[config.mk]
export PLATFORM = asap7
export DESIGN_NAME = seven_seg_reader
export DESIGN_NICKNAME = d
export VERILOG_FILES = /design/src/rtl/seg_pkg.sv /design/src/rtl/seg_digit_filter.sv /design/src/rtl/seven_seg_reader.sv
export SDC_FILE = /design/constraint.sdc
export NUM_CORES = 1
export LEC_CHECK = 0
export BUFFER_PORTS_ARGS = -buffer_cell BUFx4_ASAP7_75t_R
export CAP_MARGIN = 15
export CORE_UTILIZATION = 62
export CORNER = TC
export CTS_BUF_LIST = BUFx8_ASAP7_75t_R
export DETAILED_ROUTE_END_ITERATION = 7
export PLACE_DENSITY = 0.92
export SLEW_MARGIN = 0
export SYNTH_ARGS = -nofsm -noshare
export SYNTH_HDL_FRONTEND = slang
export SYNTH_HIERARCHICAL = 1
export SYNTH_MINIMUM_KEEP_SIZE = 0
export SYNTH_SLANG_ARGS = --single-unit
[constraint.sdc]
# times in ps, capacitances in fF
create_clock -name clock -period 435 [get_ports clock]
set_clock_uncertainty 5 [all_clocks]
set_input_delay 43.5 -clock clock [delete_from_list [all_inputs] [get_ports clock]]
set_output_delay 43.5 -clock clock [all_outputs]
set_load 0.5 [all_outputs]
[src/rtl/seg_pkg.sv]
// Seven-segment glyph constants and the pattern-to-hex decoder shared by the reader.
// Purely combinational helpers; no latency of their own.
// No flow control: decode is a pure function of a 7-bit pattern.
package seg_pkg;

  // Patterns are {A,B,C,D,E,F,G}, A = MSB, bit = 1 means the segment is lit.
  localparam logic [6:0] GLYPH_BLANK = 7'h00;
  localparam logic [6:0] GLYPH_0 = 7'h7E;
  localparam logic [6:0] GLYPH_1 = 7'h30;
  localparam logic [6:0] GLYPH_2 = 7'h6D;
  localparam logic [6:0] GLYPH_3 = 7'h79;
  localparam logic [6:0] GLYPH_4 = 7'h33;
  localparam logic [6:0] GLYPH_5 = 7'h5B;
  localparam logic [6:0] GLYPH_6 = 7'h5F;
  localparam logic [6:0] GLYPH_7 = 7'h70;
  localparam logic [6:0] GLYPH_8 = 7'h7F;
  localparam logic [6:0] GLYPH_9 = 7'h7B;
  localparam logic [6:0] GLYPH_A = 7'h77;
  localparam logic [6:0] GLYPH_B = 7'h1F;
  localparam logic [6:0] GLYPH_C = 7'h4E;
  localparam logic [6:0] GLYPH_D = 7'h3D;
  localparam logic [6:0] GLYPH_E = 7'h4F;
  localparam logic [6:0] GLYPH_F = 7'h47;

  typedef enum logic [1:0] {
    KIND_BLANK = 2'd0,
    KIND_VALID = 2'd1,
    KIND_ERR   = 2'd2
  } seg_kind_t;

  // Returns {kind[1:0], value[3:0]}; value is 0 for blank/err patterns.
  function automatic logic [5:0] seg_decode(input logic [6:0] i_pat);
    case (i_pat)
      GLYPH_0:     return {KIND_VALID, 4'h0};
      GLYPH_1:     return {KIND_VALID, 4'h1};
      GLYPH_2:     return {KIND_VALID, 4'h2};
      GLYPH_3:     return {KIND_VALID, 4'h3};
      GLYPH_4:     return {KIND_VALID, 4'h4};
      GLYPH_5:     return {KIND_VALID, 4'h5};
      GLYPH_6:     return {KIND_VALID, 4'h6};
      GLYPH_7:     return {KIND_VALID, 4'h7};
      GLYPH_8:     return {KIND_VALID, 4'h8};
      GLYPH_9:     return {KIND_VALID, 4'h9};
      GLYPH_A:     return {KIND_VALID, 4'hA};
      GLYPH_B:     return {KIND_VALID, 4'hB};
      GLYPH_C:     return {KIND_VALID, 4'hC};
      GLYPH_D:     return {KIND_VALID, 4'hD};
      GLYPH_E:     return {KIND_VALID, 4'hE};
      GLYPH_F:     return {KIND_VALID, 4'hF};
      GLYPH_BLANK: return {KIND_BLANK, 4'h0};
      default:     return {KIND_ERR, 4'h0};
    endcase
  endfunction

endpackage

[src/rtl/seg_digit_filter.sv]
// One digit: 2-flop pin synchroniser, stability filter, accepted-pattern register and decode.
// Outputs change STABLE_CYCLES+2 edges after the first sampling edge of a held pin change.
// No backpressure: pins are sampled every cycle; o_change is a single-cycle pulse.
//
// Ports: i_clk/i_rst_n clock and async active-low reset; i_pins raw segment pins {A..G};
//        o_digit last legal hex value; o_valid/o_blank/o_err one-hot pattern class;
//        o_change pulses when the accepted pattern differs from the previous one.
module seg_digit_filter
  import seg_pkg::*;
#(
  parameter int STABLE_CYCLES  = 250000,
  parameter bit SEG_ACTIVE_LOW = 1'b1
) (
  input  logic       i_clk,
  input  logic       i_rst_n,
  input  logic [6:0] i_pins,
  output logic [3:0] o_digit,
  output logic       o_valid,
  output logic       o_blank,
  output logic       o_err,
  output logic       o_change
);

  // Pin level of an unlit segment; also the normalisation mask.
  localparam logic [6:0]  UNLIT      = {7{SEG_ACTIVE_LOW}};
  localparam logic [19:0] STABLE_MAX = 20'(STABLE_CYCLES);

  logic [6:0]  r_sync1, r_sync2;
  logic [6:0]  r_cand, r_acc;
  logic [19:0] r_cnt;
  logic [6:0]  w_pattern;
  logic        w_accept;
  logic [5:0]  w_dec;
  seg_kind_t   w_kind;

  // Synchroniser resets to the unlit level so the post-reset pattern is blank.
  always_ff @(posedge i_clk or negedge i_rst_n) begin
    if (!i_rst_n) begin
      r_sync1 <= UNLIT;
      r_sync2 <= UNLIT;
    end else begin
      r_sync1 <= i_pins;
      r_sync2 <= r_sync1;
    end
  end

  assign w_pattern = r_sync2 ^ UNLIT;

  // Acceptance fires on the single STABLE_MAX-1 -> STABLE_MAX step; saturation
  // keeps it from re-firing while the pattern keeps holding.
  assign w_accept = (w_pattern == r_cand) && (r_cnt == STABLE_MAX - 20'd1);

  always_ff @(posedge i_clk or negedge i_rst_n) begin
    if (!i_rst_n) begin
      r_cand <= GLYPH_BLANK;
      r_cnt  <= 20'd0;
    end else if (w_pattern != r_cand) begin
      r_cand <= w_pattern;
      r_cnt  <= 20'd0;
    end else if (r_cnt < STABLE_MAX) begin
      r_cnt  <= r_cnt + 20'd1;
    end
  end

  assign w_dec  = seg_decode(r_cand);
  assign w_kind = seg_kind_t'(w_dec[5:4]);

  // A glitch that settles back onto the accepted glyph is re-accepted silently.
  always_ff @(posedge i_clk or negedge i_rst_n) begin
    if (!i_rst_n) begin
      r_acc    <= GLYPH_BLANK;
      o_digit  <= 4'h0;
      o_valid  <= 1'b0;
      o_blank  <= 1'b1;
      o_err    <= 1'b0;
      o_change <= 1'b0;
    end else begin
      o_change <= 1'b0;
      if (w_accept && (r_cand != r_acc)) begin
        r_acc    <= r_cand;
        o_change <= 1'b1;
        o_valid  <= (w_kind == KIND_VALID);
        o_blank  <= (w_kind == KIND_BLANK);
        o_err    <= (w_kind == KIND_ERR);
        // digit keeps the last legal value across blank/illegal patterns
        if (w_kind == KIND_VALID) begin
          o_digit <= w_dec[3:0];
        end
      end
    end
  end

endmodule

[src/rtl/seven_seg_reader.sv]
// Reads a two-digit seven-segment bus back into hex nibbles with per-digit debounce.
// update strobes STABLE_CYCLES+3 edges after the first sampling edge of a held change.
// No backpressure: update is a one-cycle strobe; change_count wraps at 16 bits.
//
// Ports: clock/reset_n clock and async active-low reset; seg1_pins/seg2_pins raw pins {A..G};
//        digitN/validN/blankN/errN per-digit decode results; update change strobe;
//        change_count number of update strobes since reset.
module seven_seg_reader
  import seg_pkg::*;
#(
  parameter int STABLE_CYCLES  = 250000,
  parameter bit SEG_ACTIVE_LOW = 1'b1
) (
  input  logic        clock,
  input  logic        reset_n,
  input  logic [6:0]  seg1_pins,
  input  logic [6:0]  seg2_pins,
  output logic [3:0]  digit1,
  output logic [3:0]  digit2,
  output logic        valid1,
  output logic        valid2,
  output logic        blank1,
  output logic        blank2,
  output logic        err1,
  output logic        err2,
  output logic        update,
  output logic [15:0] change_count
);

  logic w_chg1, w_chg2, w_any_chg;

  seg_digit_filter #(
    .STABLE_CYCLES (STABLE_CYCLES),
    .SEG_ACTIVE_LOW(SEG_ACTIVE_LOW)
  ) u_digit1 (
    .i_clk   (clock),
    .i_rst_n (reset_n),
    .i_pins  (seg1_pins),
    .o_digit (digit1),
    .o_valid (valid1),
    .o_blank (blank1),
    .o_err   (err1),
    .o_change(w_chg1)
  );

  seg_digit_filter #(
    .STABLE_CYCLES (STABLE_CYCLES),
    .SEG_ACTIVE_LOW(SEG_ACTIVE_LOW)
  ) u_digit2 (
    .i_clk   (clock),
    .i_rst_n (reset_n),
    .i_pins  (seg2_pins),
    .o_digit (digit2),
    .o_valid (valid2),
    .o_blank (blank2),
    .o_err   (err2),
    .o_change(w_chg2)
  );

  // Simultaneous changes on both digits merge into a single strobe.
  assign w_any_chg = w_chg1 | w_chg2;

  always_ff @(posedge clock or negedge reset_n) begin
    if (!reset_n) begin
      update       <= 1'b0;
      change_count <= 16'h0000;
    end else begin
      update       <= w_any_chg;
      change_count <= change_count + {15'd0, w_any_chg};
    end
  end

endmodule
[asap7_excerpts/config.mk]
# From asap7/config.mk (excerpt)
# The design's config.mk overrides what is set with ?=.
export DONT_USE_CELLS          = *x1p*_ASAP7* *xp*_ASAP7*
export DONT_USE_CELLS          += SDF* ICG*
export IO_PLACER_H             ?= M4
export IO_PLACER_V             ?= M5
export MIN_ROUTING_LAYER       ?= M2
export MIN_CLK_ROUTING_LAYER   ?= M4
export MAX_ROUTING_LAYER       ?= M7
[asap7_excerpts/tech.lef]
# From asap7/lef/asap7_tech_1x_201209.lef (excerpt)
LAYER M1
  TYPE ROUTING ;
  DIRECTION VERTICAL ;
  PITCH 0.036 ;
  WIDTH 0.018 ;
END M1
LAYER M2
  TYPE ROUTING ;
  DIRECTION HORIZONTAL ;
  WIDTH 0.018 ;
  PITCH 0.045 0.036 ;
END M2
LAYER M3
  TYPE ROUTING ;
  DIRECTION VERTICAL ;
  PITCH 0.036 ;
  WIDTH 0.018 ;
END M3
LAYER M4
  TYPE ROUTING ;
  DIRECTION HORIZONTAL ;
  PITCH 0.048 ;
  WIDTH 0.024 ;
END M4
LAYER M5
  TYPE ROUTING ;
  DIRECTION VERTICAL ;
  PITCH 0.048 ;
  WIDTH 0.024 ;
END M5
LAYER M6
  TYPE ROUTING ;
  DIRECTION HORIZONTAL ;
  PITCH 0.064 ;
  WIDTH 0.032 ;
END M6
LAYER M7
  TYPE ROUTING ;
  DIRECTION VERTICAL ;
  PITCH 0.064 ;
  WIDTH 0.032 ;
  TYPE ROUTING ;
  DIRECTION VERTICAL ;
END M7
# From asap7/lef/asap7sc7p5t_28_R_1x_220121a.lef (excerpt)
SITE asap7sc7p5t
  CLASS CORE ;
  SIZE 0.054 BY 0.270 ;
END asap7sc7p5t
[asap7_excerpts/setRC.tcl]
# From asap7/setRC.tcl (excerpt)
# Resistance in kohm and capacitance in fF, per um of wire. Final timing uses extracted values instead.
set_layer_rc -layer M2 -resistance 4.62311E-02 -capacitance 1.84542E-01
set_layer_rc -layer M3 -resistance 3.63251E-02 -capacitance 1.53955E-01
set_layer_rc -layer M4 -resistance 2.03083E-02 -capacitance 1.89434E-01
set_layer_rc -layer M5 -resistance 1.93005E-02 -capacitance 1.71593E-01
set_layer_rc -layer M6 -resistance 1.18619E-02 -capacitance 1.76146E-01
set_layer_rc -layer M7 -resistance 1.25311E-02 -capacitance 1.47030E-01
set_wire_rc -signal -resistance 3.23151E-02 -capacitance 1.73323E-01
set_wire_rc -clock -resistance 5.13971E-02 -capacitance 1.44549E-01
[asap7_excerpts/cells.lib]
/* Parts of the Liberty data used for synthesis and timing (excerpt, values as in the source). It
   holds, for a selection of cell families, the type with the most total area after synthesis of the
   first run. It also covers part of the worst setup path after synthesis of the first run. Delay
   tables are given for some arcs of that path, cut to the rows and columns near its slews and
   loads. Of an arc's conditions, only those that set its delay on the path are kept. Further tables
   are examples, with their first few index points only. All files have the units and conditions of
   the first. Other cells, attributes and tables are omitted. */
/* asap7/lib/NLDM/asap7sc7p5t_SEQ_RVT_TT_nldm_220123.lib */
library (asap7sc7p5t_SEQ_RVT_TT_nldm_220123) {
  delay_model : table_lookup;
  capacitive_load_unit (1,ff);
  leakage_power_unit : "1pW";
  time_unit : "1ps";
  voltage_unit : "1V";
  input_threshold_pct_fall : 50;
  input_threshold_pct_rise : 50;
  nom_temperature : 25;
  nom_voltage : 0.7;
  output_threshold_pct_fall : 50;
  output_threshold_pct_rise : 50;
  slew_lower_threshold_pct_fall : 10;
  slew_lower_threshold_pct_rise : 10;
  slew_upper_threshold_pct_fall : 90;
  slew_upper_threshold_pct_rise : 90;
  operating_conditions (PVT_0P7V_25C) {
    process : 1;
    temperature : 25;
    voltage : 0.7;
  }
  lu_table_template (delay_template_7x7) {
    variable_1 : input_net_transition;
    variable_2 : total_output_net_capacitance;
  }
  power_lut_template (passive_power_template_7x1) {
    variable_1 : input_transition_time;
  }
  cell (DFFASRHQNx1_ASAP7_75t_R) {
    area : 0.37908;
    leakage_power () {
      value : 288.555;
    }
    pin (QN) {
      direction : output;
      function : "IQN";
      timing () {
        related_pin : "CLK";
        timing_sense : non_unate;
        timing_type : rising_edge;
        cell_fall (delay_template_7x7) {
          index_1 ("5, 10");
          index_2 ("2.88, 5.76, 11.52");
          values ( \
            "67.2161, 80.6453, 102.26", \
            "68.9454, 82.3745, 103.994" \
          );
        }
      }
    }
    pin (CLK) {
      direction : input;
      capacitance : 0.462899;
      internal_power () {
        when : "(!D * !RESETN * !SETN * !QN)";
        rise_power (passive_power_template_7x1) {
          index_1 ("5, 10, 20");
          values ( \
            "0.267014, 0.264108, 0.259228" \
          );
        }
      }
    }
    pin (D) {
      direction : input;
      capacitance : 0.561679;
    }
    pin (RESETN) {
      direction : input;
      capacitance : 0.73979;
    }
    pin (SETN) {
      direction : input;
      capacitance : 1.07945;
    }
    ff (IQN,IQNN) {
      clear : "!SETN";
      clocked_on : "CLK";
      next_state : "!D";
      preset : "!RESETN";
    }
  }
}
/* asap7/lib/NLDM/asap7sc7p5t_SIMPLE_RVT_TT_nldm_211120.lib.gz */
library (asap7sc7p5t_SIMPLE_RVT_TT_nldm_211120) {
  lu_table_template (delay_template_7x7_x1) {
    variable_1 : input_net_transition;
    variable_2 : total_output_net_capacitance;
  }
  power_lut_template (power_template_7x7_x1) {
    variable_1 : input_transition_time;
    variable_2 : total_output_net_capacitance;
  }
  cell (AND2x4_ASAP7_75t_R) {
    area : 0.1458;
    pin (Y) {
      direction : output;
      function : "(A * B)";
      timing () {
        related_pin : "B";
        timing_sense : positive_unate;
        timing_type : combinational;
        cell_rise (delay_template_7x7_x1) {
          index_1 ("5, 10, 20");
          index_2 ("2.88, 5.76");
          values ( \
            "18.6756, 22.2682", \
            "20.1789, 23.7591", \
            "23.3771, 26.9482" \
          );
        }
      }
    }
    pin (A) {
      direction : input;
      capacitance : 1.02282;
    }
    pin (B) {
      direction : input;
      capacitance : 0.986417;
    }
  }
  cell (AND3x1_ASAP7_75t_R) {
    area : 0.08748;
    leakage_power () {
      value : 100.76;
    }
    pin (Y) {
      direction : output;
      function : "(A * B * C)";
    }
    pin (A) {
      direction : input;
      capacitance : 0.589755;
    }
    pin (B) {
      direction : input;
      capacitance : 0.553015;
    }
    pin (C) {
      direction : input;
      capacitance : 0.55229;
    }
  }
  cell (OR4x1_ASAP7_75t_R) {
    area : 0.10206;
    pin (Y) {
      direction : output;
      function : "(A) + (B) + (C) + (D)";
      timing () {
        related_pin : "D";
        timing_sense : positive_unate;
        timing_type : combinational;
        cell_fall (delay_template_7x7_x1) {
          index_1 ("10, 20, 40");
          index_2 ("1.44, 2.88");
          values ( \
            "41.7428, 48.3407", \
            "43.6281, 50.2253", \
            "47.0284, 53.5922" \
          );
        }
      }
    }
    pin (A) {
      direction : input;
      capacitance : 0.596175;
    }
    pin (B) {
      direction : input;
      capacitance : 0.551855;
    }
    pin (C) {
      direction : input;
      capacitance : 0.547777;
    }
    pin (D) {
      direction : input;
      capacitance : 0.567232;
    }
  }
  cell (OR5x1_ASAP7_75t_R) {
    area : 0.11664;
    pin (Y) {
      direction : output;
      function : "(A) + (B) + (C) + (D) + (E)";
      timing () {
        related_pin : "C";
        timing_sense : positive_unate;
        timing_type : combinational;
        cell_fall (delay_template_7x7_x1) {
          index_1 ("10, 20, 40, 80");
          index_2 ("0.72, 1.44");
          values ( \
            "44.1317, 48.6544", \
            "46.1618, 50.6988", \
            "50.0224, 54.5835", \
            "56.4011, 61.1034" \
          );
        }
      }
    }
    pin (A) {
      direction : input;
      capacitance : 0.516661;
    }
    pin (B) {
      direction : input;
      capacitance : 0.469667;
    }
    pin (C) {
      direction : input;
      capacitance : 0.468006;
    }
    pin (D) {
      direction : input;
      capacitance : 0.468636;
    }
    pin (E) {
      direction : input;
      capacitance : 0.505944;
    }
  }
  cell (XOR2x2_ASAP7_75t_R) {
    area : 0.16038;
    leakage_power () {
      value : 239.295;
    }
    pin (Y) {
      direction : output;
      function : "(A * !B) + (!A * B)";
      timing () {
        related_pin : "B";
        timing_sense : negative_unate;
        timing_type : combinational;
        when : "A";
        cell_rise (delay_template_7x7_x1) {
          index_1 ("10, 20");
          index_2 ("1.44, 2.88");
          values ( \
            "34.2749, 38.0655", \
            "37.7394, 41.5295" \
          );
        }
      }
      internal_power () {
        related_pin : "B";
        when : "!A";
        rise_power (power_template_7x7_x1) {
          index_1 ("5, 10");
          index_2 ("1.44, 2.88, 5.76");
          values ( \
            "0.198059, 0.204253, 0.212171", \
            "0.195256, 0.201792, 0.20982" \
          );
        }
      }
    }
    pin (A) {
      direction : input;
      capacitance : 0.920837;
    }
    pin (B) {
      direction : input;
      capacitance : 0.972031;
    }
  }
}
==> The excerpt's cells in the synthesized netlist of the first run <==
{ "synth_cells_by_type": {"columns": ["cell", "n", "area_um2"], "rows": [
  ["DFFASRHQNx1", 129, 48.901],
  ["XOR2x2", 37, 5.934],
  ["AND3x1", 35, 3.062],
  ["OR4x1", 21, 2.143],
  ["OR5x1", 7, 0.816],
  ["AND2x4", 1, 0.146],
  ["types not in the excerpt (37)", 365, 33.811],
  ["all cells", 595, 94.814]
]} }

==> Slew, load and delay along the worst setup path after synthesis of the first run <==
OpenSTA, ideal clock, no wires.
{ "synth_launch": {"kind": "register to register", "launch_clk_at_ps": 0.0} }
{ "synth_arcs": {"columns": ["cell", "arc", "edges", "input_transition_ps", "load_fF", "cell_delay_ps", "t_out_ps"], "rows": [
  ["DFFASRHQNx1", "CLK to QN", "rise to fall", 0.0, 3.03, 66.2, 66.2],
  ["OR5x1", "C to Y", "fall to fall", 39.1, 0.97, 51.5, 117.7],
  ["OR5x1", "C to Y", "fall to fall", 18.2, 1.09, 48.1, 165.8],
  ["OR4x1", "D to Y", "fall to fall", 19.1, 2.14, 46.6, 212.4],
  ["OR4x1", "D to Y", "fall to fall", 23.8, 1.50, 44.6, 257.0],
  ["XOR2x2", "B to Y", "fall to rise", 19.8, 0.99, 36.5, 293.5],
  ["AND2x4", "B to Y", "rise to rise", 11.4, 0.56, 17.7, 311.2]
]} }
{ "synth_capture": {"arrival_ps": 311.2, "required_ps": 411.5, "slack_ps": 100.3} }

==> results.md, run 1 <==
- Hold WC Path Type: in2async
- Worst-Skew Late Latency: 62 ps
- Crit. End Element: flop
- Combinational power share: 0.082
- Via count: 5979
- Area growth, synth to finish: 17.3%
- Sequential Power Share: 0.404
- Post-Route WL: 1520 um
- CTS Buffer Depth: 2
- # rows: 45
- FF+latch count, synth: 129
- Max_slew headroom: 0.595
- Routed Antenna Nets: 0
- CP Class: reg2reg
- CP startpoint kind: flop
- Switching Share: 0.292
- Post-Synthesis Cells: 595
- Post-synthesis sequential area ratio: 0.516
- Reg2reg setup slack: 64 ps
- Detailed router's first-iteration violation count: 166
- Max-slew violations: 0
- Period minus WS final: 371 ps
- Req. time, crit path: 472 ps
- # setup viols final: 0
- Tot Pwr: 574 uW
- XOR/XNOR share of the synthesized area: 0.0956
- Inserted Clock Buffers: 17
- Drt wl/cell: 1.72 um
- Fin Setup TNS: 0 ps
- Unique masters post-synth: 43
- Hpwl dp: 1110 um
- Die Width: 14.4 um
- Global route overflow: 0
- Avg Inst Size Synth: 0.159 um^2
- RePlAce Congestion: 0.572
- Leakage: 0.0821 uW
- TritonCTS clock tree: done
- Starting Density: 0.634
- Vias per cell: 6.76
- Period utilization: 0.853
- Slowest cell on crit path: DFFASRHQNx1
- # fillers: 637
- Max-cap violations: 0
- Input/output buffers: 46
- Top-count cell post-synth: DFFASRHQNx1
- Antenna cells: 0
- Core Area: 150 um^2
- Clk slew on worst S/H paths: 15 ps
- PD cells: 5160 nW/um^2
- Die ar.: 206 um^2
- # nets final: 799
- CP Buf/Inv Count: 0
- Largest family of logic cells by synthesized area: simple AND/OR/NAND/NOR gates
- Asr flop ratio synth: 1.00
- GRT Overall Usage: 0.0924
- Most used DFF post-synth: DFFASRHQNx1
- Die Span Y: 14.4 um
- Number of global-route vias before repair: 5531
- Worst VDD drop: 1.92 mV
- Final hold vios: 0
- Critical Path AT: 408 ps
- NetSw: 168 uW
- Synth cell count leaders: DFFASRHQNx1 (129), INVx1 (68), XOR2x2 (37)
- DRC violations left: 0
- H-tree depth: 4
- First-pass GRT wire length: 2560 um
- Int Pwr: 406 uW
- Clock power frac: 0.514
- RSZ-0062 raised after global routing: no
- # clock sinks: 129
- Synth top area cells: DFFASRHQNx1 (52%), XOR2x2 (6.3%), AND3x1 (3.2%), INVx1 (3.1%), OR3x1 (3.0%)
- Mapped Area: 94.8 um^2
- Ports: 47
- Simple-gate portion of the synthesized area: 0.236
- Post-synth top area cell: DFFASRHQNx1
- Root buffer cell: BUFx8
- Status: finished clean
- Worst-Margin Slew: 130 ps
- Ys Warns: 34
- Crit-path max cell delay: 101 ps
- Initial DRT Pass Iterations: 4
- Adder-Cell Fraction of Synth Area: 0
- CP max FO: 11
- Critical path cell sequence: XOR2x1 -> AND4x1 -> AND4x2 -> AND3x1 -> AO21x1 -> OA21x2
- Synth top area share: 0.516
- Worst path top cell family by delay: simple AND/OR/NAND/NOR gates
- Largest net degree at the start of global routing: 60
- Share of layout cells above drive strength 1: 0.301
- Max frequency: 2.69 GHz
- Post-synthesis compound-gate area fraction: 0.0824
## path summary, 6_finish.rpt
kind,depth (start not counted),end,from
max reg2reg,6,u_digit2/o_digit[2],u_digit2/r_cand[3]
max,6,u_digit2/o_digit[2],u_digit2/r_cand[3]
min,2,u_digit1/r_cnt[12],reset_n
min reg2reg,1,u_digit1/r_sync2[2],u_digit1/r_sync1[2]
min in group clock,3,u_digit2/r_sync1[6],seg2_pins[6]
max in group asynchronous,3,u_digit1/r_sync2[6],reset_n
## final cells by class
type                       instances  area [um^2]  area share
tap                               90         2.62      0.0236
sequential                       129         48.9       0.440
clock inverter                    11        0.773     0.00695
clock buffer                      20         3.50      0.0315
tie                              129         5.64      0.0507
timing repair buffer              81         7.51      0.0675
multi-input combinational        357         39.3       0.353
inverter                          68         2.97      0.0268
## layer usage
| layer | wire (um) | up-vias | track usage |
|---|---|---|---|
| M1 | - | 2223 | - |
| M2 | 531 | 3345 | 0.206 |
| M3 | 820 | 375 | 0.194 |
| M4 | 135 | 34 | 0.0263 |
| M5 | 31 | 2 | 0.0258 |
| M6 | 0 | 0 | 0 |
| M7 | 0 | - | 0 |
## stage by stage
| step | hold slack, ps | cells | worst slack [ps] | utilization | instance area, um^2 |
|---|---|---|---|---|---|
| 2_1_floorplan | 11.8 | 721 | 100 | - | 100 |
| 6_report | 5.44 | 885 | 63.8 | 0.743 | 111 |
| 3_3_place_gp | 41.7 | 825 | 81.4 | 0.701 | 105 |
| 4_1_cts | 0.0334 | 880 | 66.8 | 0.741 | 111 |
| 5_1_grt | 3.73 | 885 | 56.9 | 0.743 | 111 |
| 3_5_place_dp | 42.4 | 825 | 72.3 | 0.701 | 105 |
## cells in the final DEF, fill, tap and decap left out, types with 5 or more instances in the layout
cell,synthesis,final
OA21x2,21,21
NOR2x1,19,19
AND3x1,35,35
NAND2x1,29,29
DFFASRHQNx1,129,129
OR4x1,21,21
AND4x1,20,20
INVx1,68,69
AND2x2,27,27
XNOR2x2,13,13
BUFx4,0,46
AO21x1,22,22
AND5x1,7,7
AOI21x1,5,5
BUFx8,0,20
OAI21x1,13,13
OR2x2,11,11
TIEHIx1,3,129
NOR3x1,6,6
OR5x1,7,7
BUFx2,21,29
XOR2x2,37,37
OR3x1,32,32
## flip-flops by register name, summed over array words and instances (netlist names), 4 cells and up
signal,flops
u_digit2/o_digit,4
u_digit1/r_acc,7
u_digit1/r_sync2,7
u_digit2/r_sync2,7
u_digit2/r_acc,7
u_digit2/r_cnt,20
u_digit2/r_sync1,7
u_digit1/r_cand,7
u_digit1/r_cnt,20
change_count,16
u_digit1/o_digit,4
u_digit1/r_sync1,7
u_digit2/r_cand,7
## power by group through the flow
stage | clock network [uW] | logic [uW] | registers [uW]
floorplan | 0 | 38.0 | 231
global placement | 0 | 41.2 | 236
detailed placement | 0 | 41.9 | 237
CTS | 298 | 45.5 | 232
global route | 310 | 49.5 | 232
finish | 295 | 47.1 | 232
## timing repair
item,4_1_cts,5_1_grt
hold endpoints to repair,37,5
gates resized for setup,0,0
setup buffers,0,0
hold buffers,24,5
## logic make-up (layout without fill, tap and decap cells)
logic type / after synthesis / count (layout)
AND/OR/NAND/NOR: 229 / 229
flip-flops: 129 / 129
buffers and inverters: 106 / 180
AO/OA/AOI/OAI: 72 / 72
XOR/XNOR: 56 / 56
other: 3 / 129
Power figures use the tool's default switching activity.
==> inputs of run 2 (changes only) <==
--- a/config.mk
+++ b/config.mk
@@ -5,13 +5,15 @@
 export SDC_FILE = /design/constraint.sdc
 export NUM_CORES = 1
 export LEC_CHECK = 0
+export ABC_AREA = 1
 export BUFFER_PORTS_ARGS = -buffer_cell BUFx4_ASAP7_75t_R
 export CAP_MARGIN = 15
-export CORE_UTILIZATION = 62
+export CORE_ASPECT_RATIO = 1.5
+export CORE_UTILIZATION = 63
 export CORNER = TC
 export CTS_BUF_LIST = BUFx8_ASAP7_75t_R
 export DETAILED_ROUTE_END_ITERATION = 7
-export PLACE_DENSITY = 0.92
+export PLACE_DENSITY = 0.93
 export SLEW_MARGIN = 0
 export SYNTH_ARGS = -nofsm -noshare
 export SYNTH_HDL_FRONTEND = slang
==> run 2 against run 1 <==
  * Die area grew 16%
  * Global-route usage rose by 1.2 points
  * Final cell count grew 28%
  * Sequential power hardly changed
  * Wire length up 30%
  * Flip-flop and latch count unchanged
  * Final area is 20% higher
  * Largest power group unchanged
  * Sequential share of layout area is 7.3 points lower
  * First-iteration DRC count shrank 30%
==> results.md, run 2 <==
- H-tree depth: 4
- Worst-Skew Late Latency: 65 ps
- Final hold vios: 0
- Simple-gate portion of the synthesized area: 0.337
- # setup viols final: 0
- Post-CTS sizing: 0
- Hold WC Path Type: in2reg
- PD cells: 4660 nW/um^2
- Period utilization: 0.819
- RSZ-0062 raised after global routing: no
- Period minus WS final: 356 ps
- Fin Setup TNS: 0 ps
- Hpwl dp: 1420 um
- Clk slew on worst S/H paths: 17 ps
- # clock sinks: 129
- XOR/XNOR share of the synthesized area: 0.0605
- Crit-path max cell delay: 93 ps
- Detailed router's first-iteration violation count: 117
- Synth top area share: 0.429
- Die Width: 13.0 um
- Critical path cell sequence: XOR2x2 -> NAND2x1 -> NOR2x1 -> NAND2x2 -> INVx3 -> NAND3x2 -> INVx3 -> AO21x2
- Crit. Startpoint: u_digit2/r_cand[3]
- Post-Route WL: 1970 um
- Clock power frac: 0.535
- Asr flop ratio synth: 1.00
- Adder-Cell Fraction of Synth Area: 0
- Drt wl/cell: 1.74 um
- Post-Synthesis Cells: 804
- Inserted Clock Buffers: 17
- RePlAce Congestion: 0.549
- Wire length on M3: 1200 um
- Sequential Power Share: 0.369
- Req. time, crit path: 486 ps
- Initial DRT Pass Iterations: 4
- CP Class: reg2reg
- Share of layout cells above drive strength 1: 0.239
- Most used DFF post-synth: DFFASRHQNx1
- Hold_sp: seg2_pins[4]
- CP Buf/Inv Count: 2
- Post-synthesis sequential area ratio: 0.429
- Post-synth top area cell: DFFASRHQNx1
- Number of global-route vias before repair: 6867
- Critical Path AT: 407 ps
- # rows: 60
- Post-placement cell count: 1070
- Detailed-routing wirelength on M2: 600 um
- Int Pwr: 401 uW
- Avg Inst Size Synth: 0.142 um^2
- M4 WL: 129 um
- Via count: 7065
- Max-slew violations: 0
- Worst path top cell family by delay: simple AND/OR/NAND/NOR gates
- Worst VDD drop: 2.68 mV
- Unique masters post-synth: 39
- Crit Reg-Reg Startpoint: u_digit2/r_cand[3]
- Root buffer cell: BUFx8
- Synth cell count leaders: NAND2x1 (141), DFFASRHQNx1 (129), NOR2x1 (116)
- Global route overflow: 0
- Max frequency: 2.81 GHz
- FF+latch count, synth: 129
- Leakage: 0.0937 uW
- GRT Overall Usage: 0.104
- Antenna cells: 0
- DRC violations left: 0
- CP max FO: 12
- Top Registers: u_digit1/r_cnt: 20 flops, u_digit2/r_cnt: 20 flops, change_count: 16 flops
- # fillers: 740
- First-pass GRT wire length: 3250 um
- Most frequent cells in the layout: NAND2x1 (141), DFFASRHQNx1 (129), TIEHIx1 (129)
- Die ar.: 240 um^2
- Tot Pwr: 621 uW
- Combinational power share: 0.097
- CP startpoint kind: flop
- Status: finished clean
- PnR worst setup slack: 78.6 ps
- # nets final: 1012
- Starting Density: 0.645
- Ports: 47
- TritonCTS clock tree: done
- Die Span Y: 18.5 um
- Top-count cell post-synth: NAND2x1
- CTS Buffer Depth: 2
- Non-Filler Instances: 1129
- Worst-Margin Slew: 233 ps
- Switching Share: 0.355
- Leading cell type in the layout, fill and taps excluded: NAND2x1
- Max-cap violations: 0
- Mapped Area: 114 um^2
- Routed Antenna Nets: 0
- Post-synthesis compound-gate area fraction: 0.0956
- Largest family of logic cells by synthesized area: simple AND/OR/NAND/NOR gates
- Slowest cell on crit path: DFFASRHQNx1
- Pre-CTS setup slack: 86.9 ps
- Core Area: 177 um^2
- Crit. End Element: flop
- Max_slew headroom: 0.270
- Most used cell, CP: INVx3
- Synth top area cells: DFFASRHQNx1 (43%), NAND2x1 (11%), NOR2x1 (8.9%), XOR2x2 (4.8%), INVx1 (3.8%)
- Ys Warns: 34
- Largest net degree at the start of global routing: 80
- Area growth, synth to finish: 17.0%
- Vias per cell: 6.26
- NetSw: 221 uW
- Input/output buffers: 46
run 2: worst register-to-register path: stages, from the launching register on:
cell	delay, ps
DFFASRHQNx1	93
XOR2x2	45
NAND2x1	13
NOR2x1	16
NAND2x2	43
INVx3	47
NAND3x2	38
INVx3	21
AO21x2	29
run 2: power groups by stage:
| stage | Sequential [uW] | Clock (uW) | Combinational, uW |
|---|---|---|---|
| floorplan | 231 | 0 | 48.7 |
| global placement | 235 | 0 | 54.3 |
| detailed placement | 235 | 0 | 54.9 |
| CTS | 229 | 333 | 58.8 |
| global route | 229 | 343 | 63.2 |
| finish | 229 | 332 | 60.0 |
run 2: worst paths after layout:
kind / to / slack [ps] / cells after the start
worst min register to register: u_digit1/r_sync2[1] / 38 / 1
worst max register to register: u_digit2/o_valid / 79 / 8
worst max-delay path: u_digit2/o_valid / 79 / 8
max in group asynchronous: u_digit2/r_acc[0] / 279 / 2
min in group asynchronous: u_digit1/r_cand[1] / 6 / 1
worst min-delay path: u_digit2/r_sync1[4] / 2 / 2
run 2: repair_timing:
item,4_1_cts,5_1_grt
setup buffers,0,0
endpoints found under the hold margin,14,1
hold buffers,26,1
run 2: cell families (layout without fill, tap and decap cells):
| kind of cell | Yosys count | count (layout) |
|---|---|---|
| AND/OR/NAND/NOR | 383 | 383 |
| other | 3 | 129 |
| flip-flops | 129 | 129 |
| XOR/XNOR | 43 | 43 |
| buffers and inverters | 149 | 228 |
| AO/OA/AOI/OAI | 97 | 97 |
run 2: per-stage QoR:
stage | hold WS, ps | util | instance area (um^2)
4_1_cts | 0.177 | 0.754 | 133
5_1_grt | 0.776 | 0.754 | 133
2_1_floorplan | 11.8 | - | 119
3_5_place_dp | 42.4 | 0.708 | 125
6_report | 1.67 | 0.754 | 133
3_3_place_gp | 41.6 | 0.708 | 125
run 2: area by class of cell:
class | count | area (um^2) | share of cell area
multi-input combinational | 523 | 56.2 | 0.422
tie | 129 | 5.64 | 0.0423
sequential | 129 | 48.9 | 0.367
tap | 120 | 3.50 | 0.0263
clock inverter | 15 | 3.18 | 0.0238
inverter | 117 | 5.57 | 0.0418
timing repair buffer | 79 | 7.30 | 0.0548
clock buffer | 17 | 2.97 | 0.0223
run 2: routing by layer:
layer	up-vias	GRT usage	part of all wire
M3	362	0.253	0.61
M4	43	0.0201	0.066
M2	3946	0.203	0.30
M1	2714	-	-
M5	0	0.0229	0.020
M7	-	0	0
M6	0	0	0
==> inputs of run 3 (changes only) <==
==> constraint.sdc (replaced) <==
# times in ps, capacitances in fF
create_clock -name clock -period 370 [get_ports clock]
set_clock_uncertainty 5 [all_clocks]
set_input_delay 37 -clock clock [delete_from_list [all_inputs] [get_ports clock]]
set_output_delay 37 -clock clock [all_outputs]
set_load 0.5 [all_outputs]
==> run 3 against run 2 <==
  * Core utilization up 0.099 points
  * Clock power increased by 14%
  * Sequential share of layout area barely moved
  * Critical path type unchanged
  * Critical endpoint is now u_digit1/r_cnt[9]
==> results.md, run 3 (synthesis gave the netlist of run 2 again) <==
- Status: finished clean
- Share of layout cells above drive strength 1: 0.242
- # fillers: 742
- Die ar.: 240 um^2
- Die Width: 13.0 um
- M4 WL: 131 um
- Period utilization: 0.917
- Fin area: 133 um^2
- Vias per cell: 6.16
- Worst VDD drop: 3.58 mV
- Max-cap violations: 0
- # rows: 60
- Crit. End Element: flop
- PD cells: 5400 nW/um^2
- Top Registers: u_digit1/r_cnt: 20 flops, u_digit2/r_cnt: 20 flops, change_count: 16 flops
- RePlAce Congestion: 0.542
- Root buffer cell: BUFx8
- Worst-Margin Slew: 129 ps
- Post-Route WL: 1900 um
- Routed Antenna Nets: 0
- Antenna cells: 0
- Placed Instance Area: 125 um^2
- Starting Density: 0.645
- Req. time, crit path: 421 ps
- Drt wl/cell: 1.67 um
- Multi-input logic area: 56.2 um^2
- Global route overflow: 0
- Initial DRT Pass Iterations: 4
- First-pass GRT wire length: 3180 um
- CTS Buffer Depth: 2
- Die Span Y: 18.5 um
- Leakage: 0.0944 uW
- Largest net degree at the start of global routing: 47
- Max_slew headroom: 0.598
- Clk slew on worst S/H paths: 19 ps
- Worst-Skew Late Latency: 65 ps
- Most frequent cells in the layout: NAND2x1 (141), DFFASRHQNx1 (129), TIEHIx1 (129)
- Via count: 6980
- Slowest cell on crit path: DFFASRHQNx1
- CP max FO: 10
- RSZ-0062 raised after global routing: no
- Area growth, synth to finish: 17.2%
- Detailed router's first-iteration violation count: 74
- Final hold vios: 0
- # clock sinks: 129
- Number of global-route vias before repair: 6799
- Leading cell type in the layout, fill and taps excluded: NAND2x1
- Max frequency: 2.95 GHz
- Critical path cell sequence: INVx3 -> NOR2x1 -> NAND2x2 -> NOR2x1 -> AOI21x1 -> NAND2x2 -> NOR2x2 -> NAND2x2 -> NAND2x1 -> NOR2x1
- Core Area: 177 um^2
- Critical Path AT: 391 ps
- CP startpoint kind: flop
- # setup viols final: 0
- Fin Setup TNS: 0 ps
- Period minus WS final: 339 ps
- DRC violations left: 0
- Pre-CTS setup slack: 36.4 ps
- CP Class: reg2reg
- Detailed-routing wirelength on M2: 571 um
- Crit-path max cell delay: 81 ps
- H-tree depth: 4
- Hold WC Path Type: in2async
- TritonCTS clock tree: done
- FF/Latch Area: 48.9 um^2
- Hpwl dp: 1400 um
- GRT Overall Usage: 0.102
- # nets final: 1016
- PnR worst setup slack: 30.6 ps
- Wire length on M3: 1160 um
- Max-slew violations: 0
- Ports: 47
- Setup Buffers After CTS: 0
- Input/output buffers: 46
- Inserted Clock Buffers: 17
run 3: worst paths after layout:
check	start	endpoint	slack, ps	cells past startpoint
max in group asynchronous	reset_n	u_digit2/o_digit[1]	227	4
worst min-delay path	reset_n	u_digit1/r_cand[2]	3	2
min in group clock	seg1_pins[3]	u_digit1/r_sync1[3]	9	3
worst max register to register	u_digit1/r_cnt[13]	u_digit1/r_cnt[9]	31	10
worst min register to register	u_digit1/r_sync1[2]	u_digit1/r_sync2[2]	39	1
worst max-delay path	u_digit1/r_cnt[13]	u_digit1/r_cnt[9]	31	10
run 3: through the flow:
stage	cells	hold WS [ps]	total power [uW]	utilization
6_report	1133	3.41	721	0.755
5_1_grt	1133	2.88	739	0.755
4_1_cts	1133	3.74	721	0.755
3_5_place_dp	1072	42.7	341	0.710
3_3_place_gp	1072	41.8	340	0.710
2_1_floorplan	930	5.33	329	-
run 3: power by group:
part           switching (uW)  total, uW  internal (uW)
logic                    43.5       70.0           26.5
registers                9.42        271            261
clock network             192        380            189
run 3: area by class of cell:
class / instances / share of cell area
clock inverter: 14 / 0.0205
tie: 129 / 0.0423
multi-input combinational: 523 / 0.421
timing repair buffer: 83 / 0.0580
tap: 120 / 0.0262
clock buffer: 18 / 0.0236
sequential: 129 / 0.366
inverter: 117 / 0.0417
run 3: worst max-delay path: cells and delay by family, from the launching register on:
kind | cells | cell delay (ps)
buffers and inverters | 1 | 21
AND/OR/NAND/NOR | 8 | 161
flip-flops | 1 | 81
AO/OA/AOI/OAI | 1 | 60
run 3: metal layers:
metal | vias to the layer above | share of wire | global-route usage
M7 | - | 0 | 0
M6 | 0 | 0 | 0
M5 | 0 | 0.018 | 0.0229
M4 | 54 | 0.069 | 0.0263
M3 | 335 | 0.61 | 0.246
M2 | 3869 | 0.30 | 0.195
M1 | 2722 | - | -
run 3: repair_timing:
| action | CTS | global route |
|---|---|---|
| hold buffers | 29 | 0 |
| gates resized for setup | 0 | 0 |
| hold endpoints to repair | 42 | 0 |
